[config.mk]
export PLATFORM = asap7
export DESIGN_NAME = quad_store_ser
export DESIGN_NICKNAME = d
export VERILOG_FILES = /design/src/rtl/quad_store_ser.sv
export SDC_FILE = /design/constraint.sdc
export NUM_CORES = 1
export LEC_CHECK = 0
export BUFFER_PORTS_ARGS = -buffer_cell BUFx2_ASAP7_75t_R
export CORE_AREA = 1.5 1.5 15.7 15.9
export CORNER = TC
export DETAILED_ROUTE_END_ITERATION = 7
export DIE_AREA = 0 0 17.2 17.4
export PLACE_DENSITY = 0.69
export SLEW_MARGIN = 20
export SYNTH_ARGS = -nofsm -noshare
export SYNTH_HDL_FRONTEND = slang
export SYNTH_SLANG_ARGS = --single-unit
[constraint.sdc]
# times in ps, capacitances in fF
create_clock -name clk -period 310 [get_ports clk]
set_clock_uncertainty 5 [all_clocks]
set_input_delay 31 -clock clk [delete_from_list [all_inputs] [get_ports clk]]
set_output_delay 31 -clock clk [all_outputs]
set_load 0.5 [all_outputs]
[src/rtl/quad_store_ser.sv]
// Store path from a 64-bit register to a byte-wide RAM: narrows the value to
// the requested size and emits it as big-endian byte writes, one per handshake.
package quad_store_ser_pkg;
   localparam int RAM_QUAD_SIZE = 64;
   typedef enum logic [1:0] {
      RAM_BYTE = 2'd0,
      RAM_WORD = 2'd1,
      RAM_LONG = 2'd2,
      RAM_QUAD = 2'd3
   } data_type_t;
endpackage

module quad_store_ser
   import quad_store_ser_pkg::*;
#(
   parameter int ADDR_W = 16
) (
   input  logic                     clk,
   input  logic                     rst,
   input  logic                     req_valid,
   output logic                     req_ready,
   input  logic [ADDR_W-1:0]        req_addr,
   input  data_type_t               req_type,
   input  logic [RAM_QUAD_SIZE-1:0] req_data,
   output logic                     mem_we,
   output logic [ADDR_W-1:0]        mem_addr,
   output logic [7:0]               mem_data,
   input  logic                     mem_ready,
   output logic                     done,
   output logic                     err
);

   localparam logic [1:0] IDLE  = 2'd0;
   localparam logic [1:0] WRITE = 2'd1;
   localparam logic [1:0] DONE  = 2'd2;

   logic [1:0]               state_reg;
   logic [ADDR_W-1:0]        addr_reg;
   logic [3:0]               n_reg;
   logic [3:0]               i_reg;
   logic [RAM_QUAD_SIZE-1:0] sr_reg;
   logic                     err_reg;

   logic [3:0]               n_next;
   logic [RAM_QUAD_SIZE-1:0] sr_next;
   logic                     misaligned;
   logic                     write_active;

   // Byte count, left-justified shift value and alignment check per store size
   always_comb begin
      n_next     = 4'd1;
      sr_next    = {req_data[7:0], 56'd0};
      misaligned = 1'b0;
      case (req_type)
         RAM_BYTE: begin
            n_next     = 4'd1;
            sr_next    = {req_data[7:0], 56'd0};
            misaligned = 1'b0;
         end
         RAM_WORD: begin
            n_next     = 4'd2;
            sr_next    = {req_data[15:0], 48'd0};
            misaligned = req_addr[0];
         end
         RAM_LONG: begin
            n_next     = 4'd4;
            sr_next    = {req_data[31:0], 32'd0};
            misaligned = |req_addr[1:0];
         end
         RAM_QUAD: begin
            n_next     = 4'd8;
            sr_next    = req_data;
            misaligned = |req_addr[2:0];
         end
         default: ;
      endcase
   end

   always_ff @(posedge clk) begin
      if (rst) begin
         state_reg <= IDLE;
         addr_reg  <= '0;
         n_reg     <= 4'd0;
         i_reg     <= 4'd0;
         sr_reg    <= '0;
         err_reg   <= 1'b0;
      end else begin
         case (state_reg)
            IDLE: begin
               if (req_valid) begin
                  addr_reg  <= req_addr;
                  n_reg     <= n_next;
                  i_reg     <= 4'd0;
                  sr_reg    <= sr_next;
                  err_reg   <= misaligned;
                  state_reg <= misaligned ? DONE : WRITE;
               end
            end
            WRITE: begin
               if (mem_ready) begin
                  i_reg  <= i_reg + 4'd1;
                  sr_reg <= {sr_reg[RAM_QUAD_SIZE-9:0], 8'd0};
                  if (i_reg == n_reg - 4'd1)
                     state_reg <= DONE;
               end
            end
            DONE:    state_reg <= IDLE;
            default: state_reg <= IDLE;
         endcase
      end
   end

   // Reset masks the strobes in its own cycle so an abort never lands a byte
   assign write_active = (state_reg == WRITE) && !rst;

   assign req_ready = (state_reg == IDLE);
   assign mem_we    = write_active;
   assign mem_addr  = write_active ? addr_reg + ADDR_W'(i_reg) : '0;
   assign mem_data  = write_active ? sr_reg[RAM_QUAD_SIZE-1 -: 8] : 8'd0;
   assign done      = (state_reg == DONE) && !rst;
   assign err       = done && err_reg;

endmodule

[asap7_excerpts/config.mk]
# From asap7/config.mk (excerpt)
# The design's config.mk overrides what is set with ?=.
export DONT_USE_CELLS          = *x1p*_ASAP7* *xp*_ASAP7*
export DONT_USE_CELLS          += SDF* ICG*
export MIN_ROUTING_LAYER       ?= M2
export MIN_CLK_ROUTING_LAYER   ?= M4
export MAX_ROUTING_LAYER       ?= M7
[asap7_excerpts/tech.lef]
# From asap7/lef/asap7_tech_1x_201209.lef (excerpt)
LAYER M2
  TYPE ROUTING ;
  DIRECTION HORIZONTAL ;
  WIDTH 0.018 ;
  PITCH 0.045 0.036 ;
END M2
LAYER M3
  TYPE ROUTING ;
  DIRECTION VERTICAL ;
  PITCH 0.036 ;
  WIDTH 0.018 ;
END M3
LAYER M4
  TYPE ROUTING ;
  DIRECTION HORIZONTAL ;
  PITCH 0.048 ;
  WIDTH 0.024 ;
END M4
LAYER M5
  TYPE ROUTING ;
  DIRECTION VERTICAL ;
  PITCH 0.048 ;
  WIDTH 0.024 ;
END M5
LAYER M6
  TYPE ROUTING ;
  DIRECTION HORIZONTAL ;
  PITCH 0.064 ;
  WIDTH 0.032 ;
END M6
LAYER M7
  TYPE ROUTING ;
  DIRECTION VERTICAL ;
  PITCH 0.064 ;
  WIDTH 0.032 ;
  TYPE ROUTING ;
  DIRECTION VERTICAL ;
END M7
# From asap7/lef/asap7sc7p5t_28_R_1x_220121a.lef (excerpt)
SITE asap7sc7p5t
  CLASS CORE ;
  SIZE 0.054 BY 0.270 ;
END asap7sc7p5t
[asap7_excerpts/setRC.tcl]
# From asap7/setRC.tcl (excerpt)
# kohm/um and fF/um, for estimates until the routed wires are extracted.
set_layer_rc -layer M2 -resistance 4.62311E-02 -capacitance 1.84542E-01
set_layer_rc -layer M3 -resistance 3.63251E-02 -capacitance 1.53955E-01
set_layer_rc -layer M4 -resistance 2.03083E-02 -capacitance 1.89434E-01
set_layer_rc -layer M5 -resistance 1.93005E-02 -capacitance 1.71593E-01
set_layer_rc -layer M6 -resistance 1.18619E-02 -capacitance 1.76146E-01
set_layer_rc -layer M7 -resistance 1.25311E-02 -capacitance 1.47030E-01
set_wire_rc -signal -resistance 3.23151E-02 -capacitance 1.73323E-01
set_wire_rc -clock -resistance 5.13971E-02 -capacitance 1.44549E-01
[asap7_excerpts/cells.lib]
/* Parts of the Liberty data used for synthesis and timing (excerpt, values as in the source). It
   holds, for a selection of cell families, the type with the most instances after synthesis of run
   1. Some cells of the worst setup path after layout of run 1 are included. Delay tables are given
   for some arcs of that path, cut to the rows and columns near its slews and loads. Of an arc's
   conditions, only those that set its delay on the path are kept. The other tables are samples, cut
   to their first index points. Units and nominal conditions, the same in each file, are given once.
   Other cells, attributes and tables are omitted. */
/* asap7/lib/NLDM/asap7sc7p5t_AO_RVT_TT_nldm_211120.lib.gz */
library (asap7sc7p5t_AO_RVT_TT_nldm_211120) {
  delay_model : table_lookup;
  capacitive_load_unit (1,ff);
  leakage_power_unit : "1pW";
  time_unit : "1ps";
  voltage_unit : "1V";
  nom_temperature : 25;
  nom_voltage : 0.7;
  operating_conditions (PVT_0P7V_25C) {
    process : 1;
    temperature : 25;
    voltage : 0.7;
  }
  cell (AO21x1_ASAP7_75t_R) {
    area : 0.08748;
    leakage_power () {
      value : 121.333;
    }
    pin (Y) {
      direction : output;
      function : "(A1 * A2) + (B)";
    }
    pin (A1) {
      direction : input;
      capacitance : 0.556025;
    }
    pin (A2) {
      direction : input;
      capacitance : 0.57002;
    }
    pin (B) {
      direction : input;
      capacitance : 0.570737;
    }
  }
}
/* asap7/lib/NLDM/asap7sc7p5t_INVBUF_RVT_TT_nldm_220122.lib.gz */
library (asap7sc7p5t_INVBUF_RVT_TT_nldm_211120) {
  lu_table_template (delay_template_7x7_x1) {
    variable_1 : input_net_transition;
    variable_2 : total_output_net_capacitance;
  }
  cell (INVx1_ASAP7_75t_R) {
    area : 0.04374;
    leakage_power () {
      value : 51.1588;
    }
    pin (Y) {
      direction : output;
      function : "!A";
      timing () {
        related_pin : "A";
        timing_sense : negative_unate;
        timing_type : combinational;
        cell_fall (delay_template_7x7_x1) {
          index_1 ("40, 80, 160");
          index_2 ("0.72, 1.44, 2.88");
          values ( \
            "13.269, 17.8226, 24.5832", \
            "17.3575, 23.7179, 33.1966", \
            "22.5185, 31.2389, 44.3655" \
          );
        }
      }
    }
    pin (A) {
      direction : input;
      capacitance : 0.619928;
    }
  }
}
/* asap7/lib/NLDM/asap7sc7p5t_OA_RVT_TT_nldm_211120.lib.gz */
library (asap7sc7p5t_OA_RVT_TT_nldm_211120) {
  lu_table_template (delay_template_7x7_x1) {
    variable_1 : input_net_transition;
    variable_2 : total_output_net_capacitance;
  }
  cell (OA211x2_ASAP7_75t_R) {
    area : 0.11664;
    leakage_power () {
      value : 158.446;
    }
    pin (Y) {
      direction : output;
      function : "(A1 * B * C) + (A2 * B * C)";
    }
    pin (A1) {
      direction : input;
      capacitance : 0.488092;
    }
    pin (A2) {
      direction : input;
      capacitance : 0.516908;
    }
    pin (B) {
      direction : input;
      capacitance : 0.393812;
    }
    pin (C) {
      direction : input;
      capacitance : 0.404454;
    }
  }
  cell (OAI21x1_ASAP7_75t_R) {
    area : 0.11664;
    pin (Y) {
      direction : output;
      function : "(!A1 * !A2) + (!B)";
      timing () {
        related_pin : "A1";
        timing_sense : negative_unate;
        timing_type : combinational;
        cell_rise (delay_template_7x7_x1) {
          index_1 ("5, 10, 20, 40");
          index_2 ("2.88, 5.76");
          values ( \
            "18.8372, 30.0249", \
            "20.4185, 31.5702", \
            "23.7343, 34.8714", \
            "30.292, 41.7025" \
          );
        }
      }
    }
    pin (A1) {
      direction : input;
      capacitance : 1.1124;
    }
    pin (A2) {
      direction : input;
      capacitance : 0.952497;
    }
    pin (B) {
      direction : input;
      capacitance : 1.25069;
    }
  }
}
/* asap7/lib/NLDM/asap7sc7p5t_SEQ_RVT_TT_nldm_220123.lib */
library (asap7sc7p5t_SEQ_RVT_TT_nldm_220123) {
  power_lut_template (passive_power_template_7x1) {
    variable_1 : input_transition_time;
  }
  cell (DFFHQNx1_ASAP7_75t_R) {
    area : 0.2916;
    leakage_power () {
      value : 229.737;
    }
    pin (QN) {
      direction : output;
      function : "IQN";
    }
    pin (CLK) {
      direction : input;
      capacitance : 0.474736;
      internal_power () {
        when : "(!D * !QN)";
        fall_power (passive_power_template_7x1) {
          index_1 ("5, 10");
          values ( \
            "0.573837, 0.570405" \
          );
        }
      }
    }
    pin (D) {
      direction : input;
      capacitance : 0.558822;
    }
    ff (IQN,IQNN) {
      clocked_on : "CLK";
      next_state : "!D";
    }
  }
}
/* asap7/lib/NLDM/asap7sc7p5t_SIMPLE_RVT_TT_nldm_211120.lib.gz */
library (asap7sc7p5t_SIMPLE_RVT_TT_nldm_211120) {
  lu_table_template (delay_template_7x7_x1) {
    variable_1 : input_net_transition;
    variable_2 : total_output_net_capacitance;
  }
  cell (MAJx2_ASAP7_75t_R) {
    area : 0.13122;
    pin (Y) {
      direction : output;
      function : "(A * B) + (A * C) + (B * C)";
      timing () {
        related_pin : "C";
        timing_sense : positive_unate;
        timing_type : combinational;
        when : "(!A * B)";
        cell_fall (delay_template_7x7_x1) {
          index_1 ("10, 20");
          index_2 ("1.44, 2.88");
          values ( \
            "28.7274, 32.2831", \
            "31.6061, 35.1627" \
          );
        }
      }
    }
    pin (A) {
      direction : input;
      capacitance : 0.597618;
    }
    pin (B) {
      direction : input;
      capacitance : 1.12771;
    }
    pin (C) {
      direction : input;
      capacitance : 0.95901;
    }
  }
  cell (NOR2x1_ASAP7_75t_R) {
    area : 0.08748;
    leakage_power () {
      value : 82.0628;
    }
    pin (Y) {
      direction : output;
      function : "(!A * !B)";
    }
    pin (A) {
      direction : input;
      capacitance : 1.00136;
    }
    pin (B) {
      direction : input;
      capacitance : 1.01718;
    }
  }
  cell (OR2x2_ASAP7_75t_R) {
    area : 0.08748;
    pin (Y) {
      direction : output;
      function : "(A) + (B)";
      timing () {
        related_pin : "A";
        timing_sense : positive_unate;
        timing_type : combinational;
        cell_fall (delay_template_7x7_x1) {
          index_1 ("20, 40");
          index_2 ("1.44, 2.88");
          values ( \
            "27.2694, 30.695", \
            "31.9169, 35.3714" \
          );
        }
      }
    }
    pin (A) {
      direction : input;
      capacitance : 0.506717;
    }
    pin (B) {
      direction : input;
      capacitance : 0.520764;
    }
  }
}
The excerpt's cells in the synthesized netlist of run 1 --
Cells by type:
- DFFHQNx1 | number 91, total area 26.536 µm²
- INVx1 | number 67, total area 2.931 µm²
- OA211x2 | number 56, total area 6.532 µm²
- AO21x1 | number 49, total area 4.287 µm²
- NOR2x1 | number 48, total area 4.199 µm²
- OR2x2 | number 14, total area 1.225 µm²
- OAI21x1 | number 6, total area 0.700 µm²
- MAJx2 | number 2, total area 0.262 µm²
- types not in the excerpt (32) | number 286, total area 32.032 µm²
- all cells | number 619, total area 78.703 µm²

Cell delays on the worst setup path of the routed design of run 1 --
With extracted wires. A load is pins plus wire; the timer also models wire resistance, so a delay can differ from the table's value at that load.
Start of the path: kind reg-to-output, clock arrival at the launching flip-flop 65.1 ps
Arc by arc:
- DFFHQNx1 | arc CLK->QN, transitions rise->fall, input wire delay 0.0 ps, input slew 27.3 ps, output load 1.28 fF, arc delay 56.5 ps, arrival at the output 121.6 ps
- OR2x2 | arc A->Y, transitions fall->fall, input wire delay 0.1 ps, input slew 23.4 ps, output load 1.63 fF, arc delay 28.5 ps, arrival at the output 150.1 ps
- FAx1 | arc CI->CON, transitions fall->rise, input wire delay 0.1 ps, input slew 12.0 ps, output load 1.42 fF, arc delay 26.3 ps, arrival at the output 176.5 ps
- INVx1 | arc A->Y, transitions rise->fall, input wire delay 0.1 ps, input slew 48.1 ps, output load 1.15 fF, arc delay 17.0 ps, arrival at the output 193.6 ps
- MAJx2 | arc C->Y, transitions fall->fall, input wire delay 0.1 ps, input slew 18.9 ps, output load 1.81 fF, arc delay 32.1 ps, arrival at the output 225.9 ps
- OAI21x1 | arc A1->Y, transitions fall->rise, input wire delay 0.1 ps, input slew 13.9 ps, output load 5.74 fF, arc delay 32.1 ps, arrival at the output 258.2 ps
- AND5x1 | arc E->Y, transitions rise->rise, input wire delay 1.4 ps, input slew 58.3 ps, output load 0.64 fF, arc delay 46.7 ps, arrival at the output 306.2 ps
- AO21x2 | arc B->Y, transitions rise->rise, input wire delay 0.0 ps, input slew 17.0 ps, output load 0.66 fF, arc delay 17.9 ps, arrival at the output 324.2 ps
- BUFx3 | arc A->Y, transitions rise->rise, input wire delay 0.0 ps, input slew 8.5 ps, output load 0.90 fF, arc delay 15.6 ps, arrival at the output 339.9 ps
At the end point: arrival time 340.0 ps, required time 274.0 ps, path slack -66.0 ps

==> results of run 1 <==
-- cells by family after synthesis --
logic type | Yosys count | synth area share, %
compound gates | 192 | 30.7
xor+xnor | 11 | 2.26
fa+ha+maj | 3 | 0.593
buf+inv | 125 | 9.93
flops | 91 | 33.7
simple gates | 197 | 22.8
-- cell type report --
class,instances,share of cell area [%]
repair buffers,198,16.5
flip-flops and latches,91,28.2
inverters,69,3.28
clock buffers,12,1.49
clock inverters,3,0.263
multi-input cells,403,47.1
well taps,104,3.22
-- power by group through the flow --
| stage | Sequential, W | Clock, W | Combinational, W |
|---|---|---|---|
| 6_report | 0.000410 | 0.000204 | 0.000253 |
| 5_1_grt | 0.000412 | 0.000216 | 0.000264 |
| 4_1_cts | 0.000411 | 0.000206 | 0.000251 |
| 3_5_place_dp | 0.000425 | 0 | 0.000241 |
| 3_3_place_gp | 0.000425 | 0 | 0.000239 |
| 2_1_floorplan | 0.000424 | 0 | 0.000193 |
-- through the flow --
step	util, %	power (W)	hold slack, ps
floorplan	-	0.000617	45.4
global placement	44.6	0.000663	61.8
detailed placement	44.6	0.000666	61.9
CTS	47.1	0.000867	0.000520
global route	47.4	0.000892	0.0293
finish	47.4	0.000868	2.85
-- worst min path at each step --
stage	cells after the start	slack, ps	start	endpoint
2_1_floorplan	1	45	req_addr[0]	addr_reg[0]$_SDFFE_PP0P_
3_3_place_gp	2	62	req_addr[3]	addr_reg[3]$_SDFFE_PP0P_
5_1_grt	3	0.03	req_addr[3]	addr_reg[3]$_SDFFE_PP0P_
4_1_cts	4	0.0005	req_data[25]	sr_reg[25]$_SDFFE_PP0P_
3_5_place_dp	2	62	req_addr[3]	addr_reg[3]$_SDFFE_PP0P_
6_report	4	3	req_data[9]	sr_reg[9]$_SDFFE_PP0P_
-- synth_stat cells, drive strengths merged --
| master | number |
|---|---|
| AND2 | 38 |
| AND3 | 31 |
| AND4 | 3 |
| AND5 | 2 |
| AO21 | 50 |
| AO221 | 12 |
| AO222 | 20 |
| AO31 | 3 |
| AOI21 | 1 |
| BUF | 56 |
| DFFHQN | 91 |
| FA | 1 |
| INV | 69 |
| MAJ | 2 |
| NAND2 | 41 |
| NOR2 | 48 |
| NOR3 | 1 |
| OA21 | 17 |
| OA211 | 56 |
| OA22 | 1 |
| OA222 | 25 |
| OA31 | 1 |
| OAI21 | 6 |
| OR2 | 14 |
| OR3 | 12 |
| OR4 | 5 |
| OR5 | 2 |
| XNOR2 | 7 |
| XOR2 | 4 |
-- layer usage --
| metal | global-route usage [%] | up-vias |
|---|---|---|
| M2 | 18.7 | 3468 |
| M7 | 0 | - |
| M4 | 2.85 | 79 |
| M3 | 14.3 | 486 |
| M1 | - | 2523 |
| M6 | 0 | 0 |
| M5 | 2.67 | 0 |
-- worst min-delay path, delay by kind of cell --
family	cells	cell delay, ps
AND/OR/NAND/NOR	1	8
AO/OA/AOI/OAI	1	23
buffers and inverters	2	26
-- what timing repair did --
action | in CTS | in global routing
pin swaps | 17 | 9
gates resized for setup | 16 | 0
hold endpoints to repair | 37 | 6
setup buffers | 5 | 3
hold buffers | 37 | 6
setup endpoints to repair | 16 | 14
==> impl_metrics.env, run 1 <==
export IMPL_synth_seq_cells=91
export IMPL_ioPinCount=114
export IMPL_synth_top_area_share_pct=33.7
export IMPL_synth_cell_types=40
export IMPL_syn_nets=706
export IMPL_post_route_period_util_pct=121
export IMPL_reg2reg_depth=6
export IMPL_place_ws_ps=3.20
export IMPL_hp_class="primary input to register"
export IMPL_cp_start_kind="register"
export IMPL_design_area_um2=94.2
export IMPL_cp_startpoint="i_reg[0]$_SDFFE_PP0P_"
export IMPL_diodes=0
export IMPL_tightestPinTransition_ps=118
export IMPL_p_leak_nw=85.0
export IMPL_syn_to_final_growth_pct=19.7
export IMPL_ys_warn_count=1
export IMPL_endpoint="mem_addr[12]"
export IMPL_pwr_share_clk_pct=23.6
export IMPL_wire_per_inst_um=2.28
export IMPL_finalSetupViolCount=14
export IMPL_multi_input_comb_area_um2=44.4
export IMPL_rows=52
export IMPL_hold_viol_final=0
export IMPL_regArea_um2=26.5
export IMPL_numPortBuffers=113
export IMPL_synth_area_leader_cell="DFFHQNx1"
export IMPL_cts_tree="done"
export IMPL_critPathCaptureType="output pin"
export IMPL_cp_num_cells=8
export IMPL_place_area_um2=88.6
export IMPL_via_per_inst=7.45
export IMPL_crit_chain="OR2x2 -> FAx1 -> INVx1 -> MAJx2 -> OAI21x1 -> AND5x1 -> AO21x2 -> BUFx3"
export IMPL_rrSetupSlack_ps=8
export IMPL_violations="setup timing"
export IMPL_fmax_mhz=2660
export IMPL_comb_power_share_pct=29.1
export IMPL_crit_fanout=6
export IMPL_grt_first_pass_wirelength_um=3090
export IMPL_critical_path_class="register to output pin"
export IMPL_cts_buffer_depth=2
export IMPL_dr_wl_m3_um=886
export IMPL_die_x_um=17.2
export IMPL_drt_iter0_markers=200
export IMPL_status="finished with violations"
export IMPL_largest_reg_flops=64
export IMPL_cp_slowest_stage_delay_ps=56
export IMPL_clk_latency_ps=66
export IMPL_gp_congestion=0.590
export IMPL_initial_utilization_pct=39.6
export IMPL_syn_area_um2=78.7
export IMPL_drc_errors=0
export IMPL_reg2reg_to="sr_reg[11]$_SDFFE_PP0P_"
export IMPL_finalWorstSetupSlack_ps=-66.0
export IMPL_cts_buffers_inserted=9
export IMPL_htreeDepth=3
export IMPL_max_slew_margin_pct=63.2
export IMPL_dr_wl_m4_um=243
export IMPL_syn_area_per_cell_um2=0.127
export IMPL_firstDrtPassIters=4
export IMPL_coreArea_um2=199
export IMPL_final_cell_mix="BUFx2, DFFHQNx1, INVx1"
export IMPL_p_seq_share_pct=47.3
export IMPL_die_area_um2=299
export IMPL_p_sw_share_pct=29.9
export IMPL_cts_root_buf="BUFx4"
export IMPL_synth_cells=619
export IMPL_cellPowerDensity_nw_per_um2=9210
export IMPL_grt_max_degree=50
export IMPL_layout_commonest_cell="BUFx2"
export IMPL_track_usage_pct=7.86
export IMPL_dp_hpwl_um=1480
export IMPL_finalSetupTns_ps=-751
export IMPL_rr_startpoint="state_reg[0]$_SDFFE_PP0P_"
export IMPL_drv_cap=0
export IMPL_ir_drop_v=0.00241
export IMPL_critPathRequiredTime_ps=274
export IMPL_fin_cells=880
export IMPL_final_nets=859
export IMPL_top_layer="M5"
export IMPL_die_h_um=17.4
export IMPL_internal_power_w=0.000608
export IMPL_switchingPower_w=0.000260
export IMPL_synthTopCellsByArea="DFFHQNx1, OA211x2, OA222x2"
export IMPL_n_fill_cell=994
export IMPL_postRouteAntennaNets=0
export IMPL_overflow=0
export IMPL_worstPathArrival_ps=340
export IMPL_vias=6556
export IMPL_dp_cells=815
export IMPL_post_route_min_period_ps=376
export IMPL_cp_top_family="simple AND/OR/NAND/NOR gates"
export IMPL_yosysSeqAreaShare_pct=33.7
export IMPL_clk_pin_slew_ps=27
export IMPL_drt_total_wl_um=2010
export IMPL_path_buf_inv=2
export IMPL_rsz0062_at_grt="true"
export IMPL_cts_sinks=91
export IMPL_slowest_stage="DFFHQNx1"
export IMPL_finalMaxSlewViolations=0
export IMPL_wl_m2_um=782
export IMPL_grt_pass1_vias=5992
export IMPL_drive_gt1_share_pct=53.0
Note: power is estimated with default switching activity, not from simulation.
==> inputs of run 2 (changes only) <==
Settings changed: MAX_ROUTING_LAYER set to M5.
==> run 2 against run 1 <==
Count of clock-buffer cells in the layout unchanged. Die area unchanged. Wire length about the same. The run still ends with setup timing unresolved. Design area up 0.65%. Sequential cell count unchanged. Sequential share of layout area down 0.17 points. Setup slack worse by 2.7 ps. Highest routed layer unchanged. Critical endpoint is now mem_addr[6].
==> impl_metrics.env, run 2 (synthesis gave the netlist of run 1 again) <==
export IMPL_multi_input_comb_area_um2=44.4
export IMPL_totalPowerFinal_w=0.000872
export IMPL_fmax_mhz=2640
export IMPL_fin_cells=888
export IMPL_finalWorstSetupSlack_ps=-68.7
export IMPL_tightestPinTransition_ps=132
export IMPL_post_route_period_util_pct=122
export IMPL_firstDrtPassIters=4
export IMPL_vias=6507
export IMPL_rows=52
export IMPL_final_nets=867
export IMPL_finalSetupViolCount=14
export IMPL_max_slew_margin_pct=58.7
export IMPL_cp_startpoint="addr_reg[0]$_SDFFE_PP0P_"
export IMPL_drive_gt1_share_pct=53.6
export IMPL_post_route_min_period_ps=379
export IMPL_switchingPower_w=0.000262
export IMPL_die_x_um=17.2
export IMPL_overflow=0
export IMPL_dp_cells=815
export IMPL_drt_total_wl_um=2010
export IMPL_worstPathArrival_ps=343
export IMPL_cellPowerDensity_nw_per_um2=9200
export IMPL_internal_power_w=0.000610
export IMPL_diodes=0
export IMPL_p_sw_share_pct=30.0
export IMPL_dp_hpwl_um=1470
export IMPL_die_area_um2=299
export IMPL_min_from="req_data[10]"
export IMPL_wire_per_inst_um=2.26
export IMPL_hold_viol_final=0
export IMPL_via_per_inst=7.33
export IMPL_hp_class="primary input to register"
export IMPL_grt_first_pass_wirelength_um=3100
export IMPL_pwr_share_clk_pct=23.6
export IMPL_cts_sinks=91
export IMPL_crit_fanout=6
export IMPL_initial_utilization_pct=39.6
export IMPL_htreeDepth=3
export IMPL_cts_buffers_inserted=9
export IMPL_post_route_util_pct=47.7
export IMPL_cts_tree="done"
export IMPL_drc_errors=0
export IMPL_critical_path_class="register to output pin"
export IMPL_numPortBuffers=113
export IMPL_rr_startpoint="state_reg[0]$_SDFFE_PP0P_"
export IMPL_design_area_um2=94.8
export IMPL_final_cell_mix="BUFx2, DFFHQNx1, INVx1"
export IMPL_grt_pass1_vias=6076
export IMPL_clk_pin_slew_ps=28
export IMPL_grt_max_degree=50
export IMPL_ir_drop_v=0.00240
export IMPL_ioPinCount=114
export IMPL_gp_congestion=0.650
export IMPL_violations="setup timing"
export IMPL_drv_cap=0
export IMPL_die_h_um=17.4
export IMPL_cts_root_buf="BUFx4"
export IMPL_clk_latency_ps=66
export IMPL_syn_to_final_growth_pct=20.5
export IMPL_place_area_um2=88.6
export IMPL_p_leak_nw=85.6
export IMPL_rrSetupSlack_ps=3
export IMPL_cts_buffer_depth=2
export IMPL_cp_start_kind="register"
export IMPL_n_fill_cell=1023
export IMPL_rsz0062_at_grt="true"
export IMPL_critPathCaptureType="output pin"
export IMPL_drt_iter0_markers=200
export IMPL_largest_reg_flops=64
export IMPL_coreArea_um2=199
export IMPL_status="finished with violations"
export IMPL_p_seq_share_pct=47.0
export IMPL_finalMaxSlewViolations=0
export IMPL_layout_commonest_cell="BUFx2"
export IMPL_regArea_um2=26.6
export IMPL_postRouteAntennaNets=0
export IMPL_critPathRequiredTime_ps=274
export IMPL_track_usage_pct=10.3
export IMPL_comb_power_share_pct=29.3
-- run 2: cell types whose count changed in the layout (fill, tap and decap cells not counted) --
| cell | before | now |
|---|---|---|
| BUFx2 | 143 | 150 |
| BUFx3 | 51 | 52 |
| DFFHQNx1 | 91 | 90 |
| DFFHQNx2 | 0 | 1 |
-- run 2: power groups by stage --
| stage | Combinational (W) | Clock (W) | Sequential, W |
|---|---|---|---|
| final | 0.000256 | 0.000206 | 0.000410 |
| after global routing | 0.000267 | 0.000218 | 0.000412 |
| after CTS | 0.000253 | 0.000208 | 0.000410 |
| after detailed placement | 0.000241 | 0 | 0.000425 |
| after global placement | 0.000239 | 0 | 0.000425 |
| after floorplan | 0.000193 | 0 | 0.000424 |
-- run 2: layout make-up --
type                    count  area share, %
clock buffers              12           1.48
clock inverters             3          0.261
inverters                  69           3.26
multi-input cells         403           46.8
flip-flops and latches     91           28.0
well taps                 104           3.20
repair buffers            206           17.0
-- run 2: routing by layer --
| metal | track usage (%) | routed length [um] | up-vias |
|---|---|---|---|
| M1 | - | - | 2538 |
| M2 | 19.0 | 786 | 3427 |
| M3 | 14.2 | 887 | 457 |
| M4 | 2.38 | 233 | 85 |
| M5 | 3.22 | 100 | 0 |
| M6 | - | 0 | 0 |
| M7 | - | 0 | - |
-- run 2: per-stage QoR --
step | worst slack, ps | TNS [ps] | hold slack, ps
floorplan | 6.76 | 0 | 45.4
global placement | 4.96 | 0 | 61.8
detailed placement | 3.39 | 0 | 62.0
CTS | -70.4 | -759 | 0.122
global route | -79.4 | -883 | 0.195
finish | -68.7 | -733 | 3.44
-- run 2: what timing repair did --
item | in CTS | in global routing
setup endpoints to repair | 16 | 19
setup buffers | 6 | 3
gates resized for setup | 16 | 1
hold buffers | 45 | 5
pin swaps | 17 | 8
hold endpoints to repair | 45 | 5
-- run 2: path summary, 6_finish.rpt --
path	endpoint	depth (start not counted)
max	mem_addr[6]	8
min	sr_reg[10]$_SDFFE_PP0P_	4
max reg2reg	sr_reg[18]$_SDFFE_PP0P_	6
min reg2reg	sr_reg[10]$_SDFFE_PP0P_	2
-- run 2: worst max-delay path, stage by stage (launching register included) --
cell      delay, ps
DFFHQNx1         57
OR2x2            29
FAx1             28
INVx1            16
MAJx2            32
OAI21x1          32
AND5x1           47
AO21x1           17
BUFx3            16
==> inputs of run 3 (changes only) <==
==> constraint.sdc (replaced) <==
# times in ps, capacitances in fF
create_clock -name clk -period 310 [get_ports clk]
set_clock_uncertainty 5 [all_clocks]
set_input_delay 0 -clock clk [delete_from_list [all_inputs] [get_ports clk]]
set_output_delay 0 -clock clk [all_outputs]
set_load 5 [all_outputs]
==> run 3 against run 2 <==
The run still ends with setup timing unresolved. Largest cell class unchanged. Critical endpoint is now mem_addr[8]. Die area stayed put. Maximum frequency is 7.2% higher. Sequential power hardly changed. Core utilization is 4.1 points higher. Sequential cell count stayed put.
==> impl_metrics.env, run 3 (synthesis gave the netlist of run 1 again) <==
export IMPL_status="finished with violations"
export IMPL_violations="setup timing"
export IMPL_worstPathArrival_ps=348
export IMPL_clk_pin_slew_ps=29
export IMPL_die_h_um=17.4
export IMPL_via_per_inst=7.19
export IMPL_slowest_stage="DFFHQNx1"
export IMPL_grt_pass1_vias=6625
export IMPL_vias=7136
export IMPL_rsz0062_at_grt="true"
export IMPL_ir_drop_v=0.00272
export IMPL_finalWorstSetupSlack_ps=-43.3
export IMPL_final_cell_mix="BUFx2, DFFHQNx1, INVx1"
export IMPL_critPathCaptureType="output pin"
export IMPL_cts_sinks=91
export IMPL_largest_reg_flops=64
export IMPL_drc_errors=0
export IMPL_cp_slowest_stage_delay_ps=56
export IMPL_coreArea_um2=199
export IMPL_post_route_period_util_pct=114
export IMPL_cellPowerDensity_nw_per_um2=8870
export IMPL_numPortBuffers=113
export IMPL_overflow=0
export IMPL_grt_first_pass_wirelength_um=3330
export IMPL_crit_chain="OR2x2 -> FAx1 -> INVx1 -> MAJx2 -> OA21x2 -> OR5x1 -> AOI21x1 -> BUFx3"
export IMPL_firstDrtPassIters=4
export IMPL_drive_gt1_share_pct=58.9
export IMPL_finalMaxSlewViolations=0
export IMPL_clk_latency_ps=66
export IMPL_layout_commonest_cell="BUFx2"
export IMPL_track_usage_pct=11.1
export IMPL_post_route_min_period_ps=353
export IMPL_worst_hold_slack_ps=3.22
export IMPL_drt_iter0_markers=228
export IMPL_place_ws_ps=20.5
export IMPL_critPathRequiredTime_ps=305
export IMPL_rows=52
export IMPL_gp_congestion=0.650
export IMPL_cts_root_buf="BUFx4"
export IMPL_hp_class="primary input to register"
export IMPL_cp_top_family="simple AND/OR/NAND/NOR gates"
export IMPL_dp_hpwl_um=1460
export IMPL_cts_buffers_inserted=9
export IMPL_cts_tree="done"
export IMPL_drt_total_wl_um=2160
export IMPL_fmax_mhz=2830
export IMPL_wire_per_inst_um=2.18
export IMPL_diodes=0
export IMPL_grt_max_degree=50
export IMPL_die_x_um=17.2
export IMPL_p_leak_nw=95.0
export IMPL_cp_start_kind="register"
export IMPL_final_nets=970
export IMPL_htreeDepth=3
export IMPL_ioPinCount=114
export IMPL_die_area_um2=299
export IMPL_drv_cap=0
export IMPL_hold_viol_final=0
export IMPL_tightestPinTransition_ps=127
export IMPL_finalSetupViolCount=12
export IMPL_syn_to_final_growth_pct=30.9
export IMPL_max_slew_margin_pct=60.3
export IMPL_crit_fanout=7
export IMPL_critical_path_class="register to output pin"
export IMPL_initial_utilization_pct=39.6
export IMPL_postRouteAntennaNets=0
export IMPL_cts_buffer_depth=2
export IMPL_path_buf_inv=2
run 3: repair_timing:
action | 4_1_cts | 5_1_grt
pin swaps | 16 | 8
gates resized for setup | 34 | 3
setup buffers | 12 | 1
setup endpoints to repair | 13 | 16
hold buffers | 148 | 8
hold endpoints to repair | 76 | 8
run 3: final cells by class:
cell class	instances	area [um^2]
Clock buffer	14	1.59
Clock inverter	2	0.190
Fill cell	965	95.6
Inverter	69	3.09
Multi-Input combinational cell	403	44.5
Sequential cell	91	26.5
Tap cell	104	3.03
Timing Repair Buffer	309	24.1
run 3: stage by stage:
stage | power, W | TNS, ps | util, % | instance area (um^2) | instances
2_1_floorplan | 0.000622 | 0 | - | 78.7 | 619
3_3_place_gp | 0.000664 | 0 | 44.2 | 87.8 | 807
3_5_place_dp | 0.000666 | 0 | 44.2 | 87.8 | 807
4_1_cts | 0.000911 | -448 | 51.5 | 102 | 983
5_1_grt | 0.000941 | -561 | 51.9 | 103 | 992
6_report | 0.000914 | -400 | 51.9 | 103 | 992
run 3: worst min-delay path, cell delays in order:
cell and delay (ps):
BUFx2 15, BUFx2 20, AO222x2 26, OA211x2 30
run 3: worst paths after layout:
path	cells after the start	slack (ps)	startpoint	to
worst max-delay path	8	-43	addr_reg[0]$_SDFFE_PP0P_	mem_addr[8]
worst min-delay path	4	3	req_data[8]	sr_reg[40]$_SDFFE_PP0P_
worst max register to register	7	4	state_reg[0]$_SDFFE_PP0P_	sr_reg[2]$_SDFFE_PP0P_
worst min register to register	2	66	sr_reg[10]$_SDFFE_PP0P_	sr_reg[18]$_SDFFE_PP0P_
run 3: power breakdown:
part           leakage [nW]  total [W]  switching [W]  internal, W
Sequential             20.4   0.000411      0.0000213     0.000390
Combinational          72.5   0.000288       0.000135     0.000153
Clock                  2.19   0.000216       0.000120    0.0000951
Total                  95.0   0.000914       0.000277     0.000637
run 3: layer usage:
layer | vias to the layer above | track usage [%] | wire length, um
M1 | 2746 | - | -
M2 | 3748 | 19.6 | 802
M3 | 541 | 16.1 | 982
M4 | 101 | 2.49 | 261
M5 | 0 | 3.51 | 117
M6 | 0 | - | 0
M7 | - | - | 0
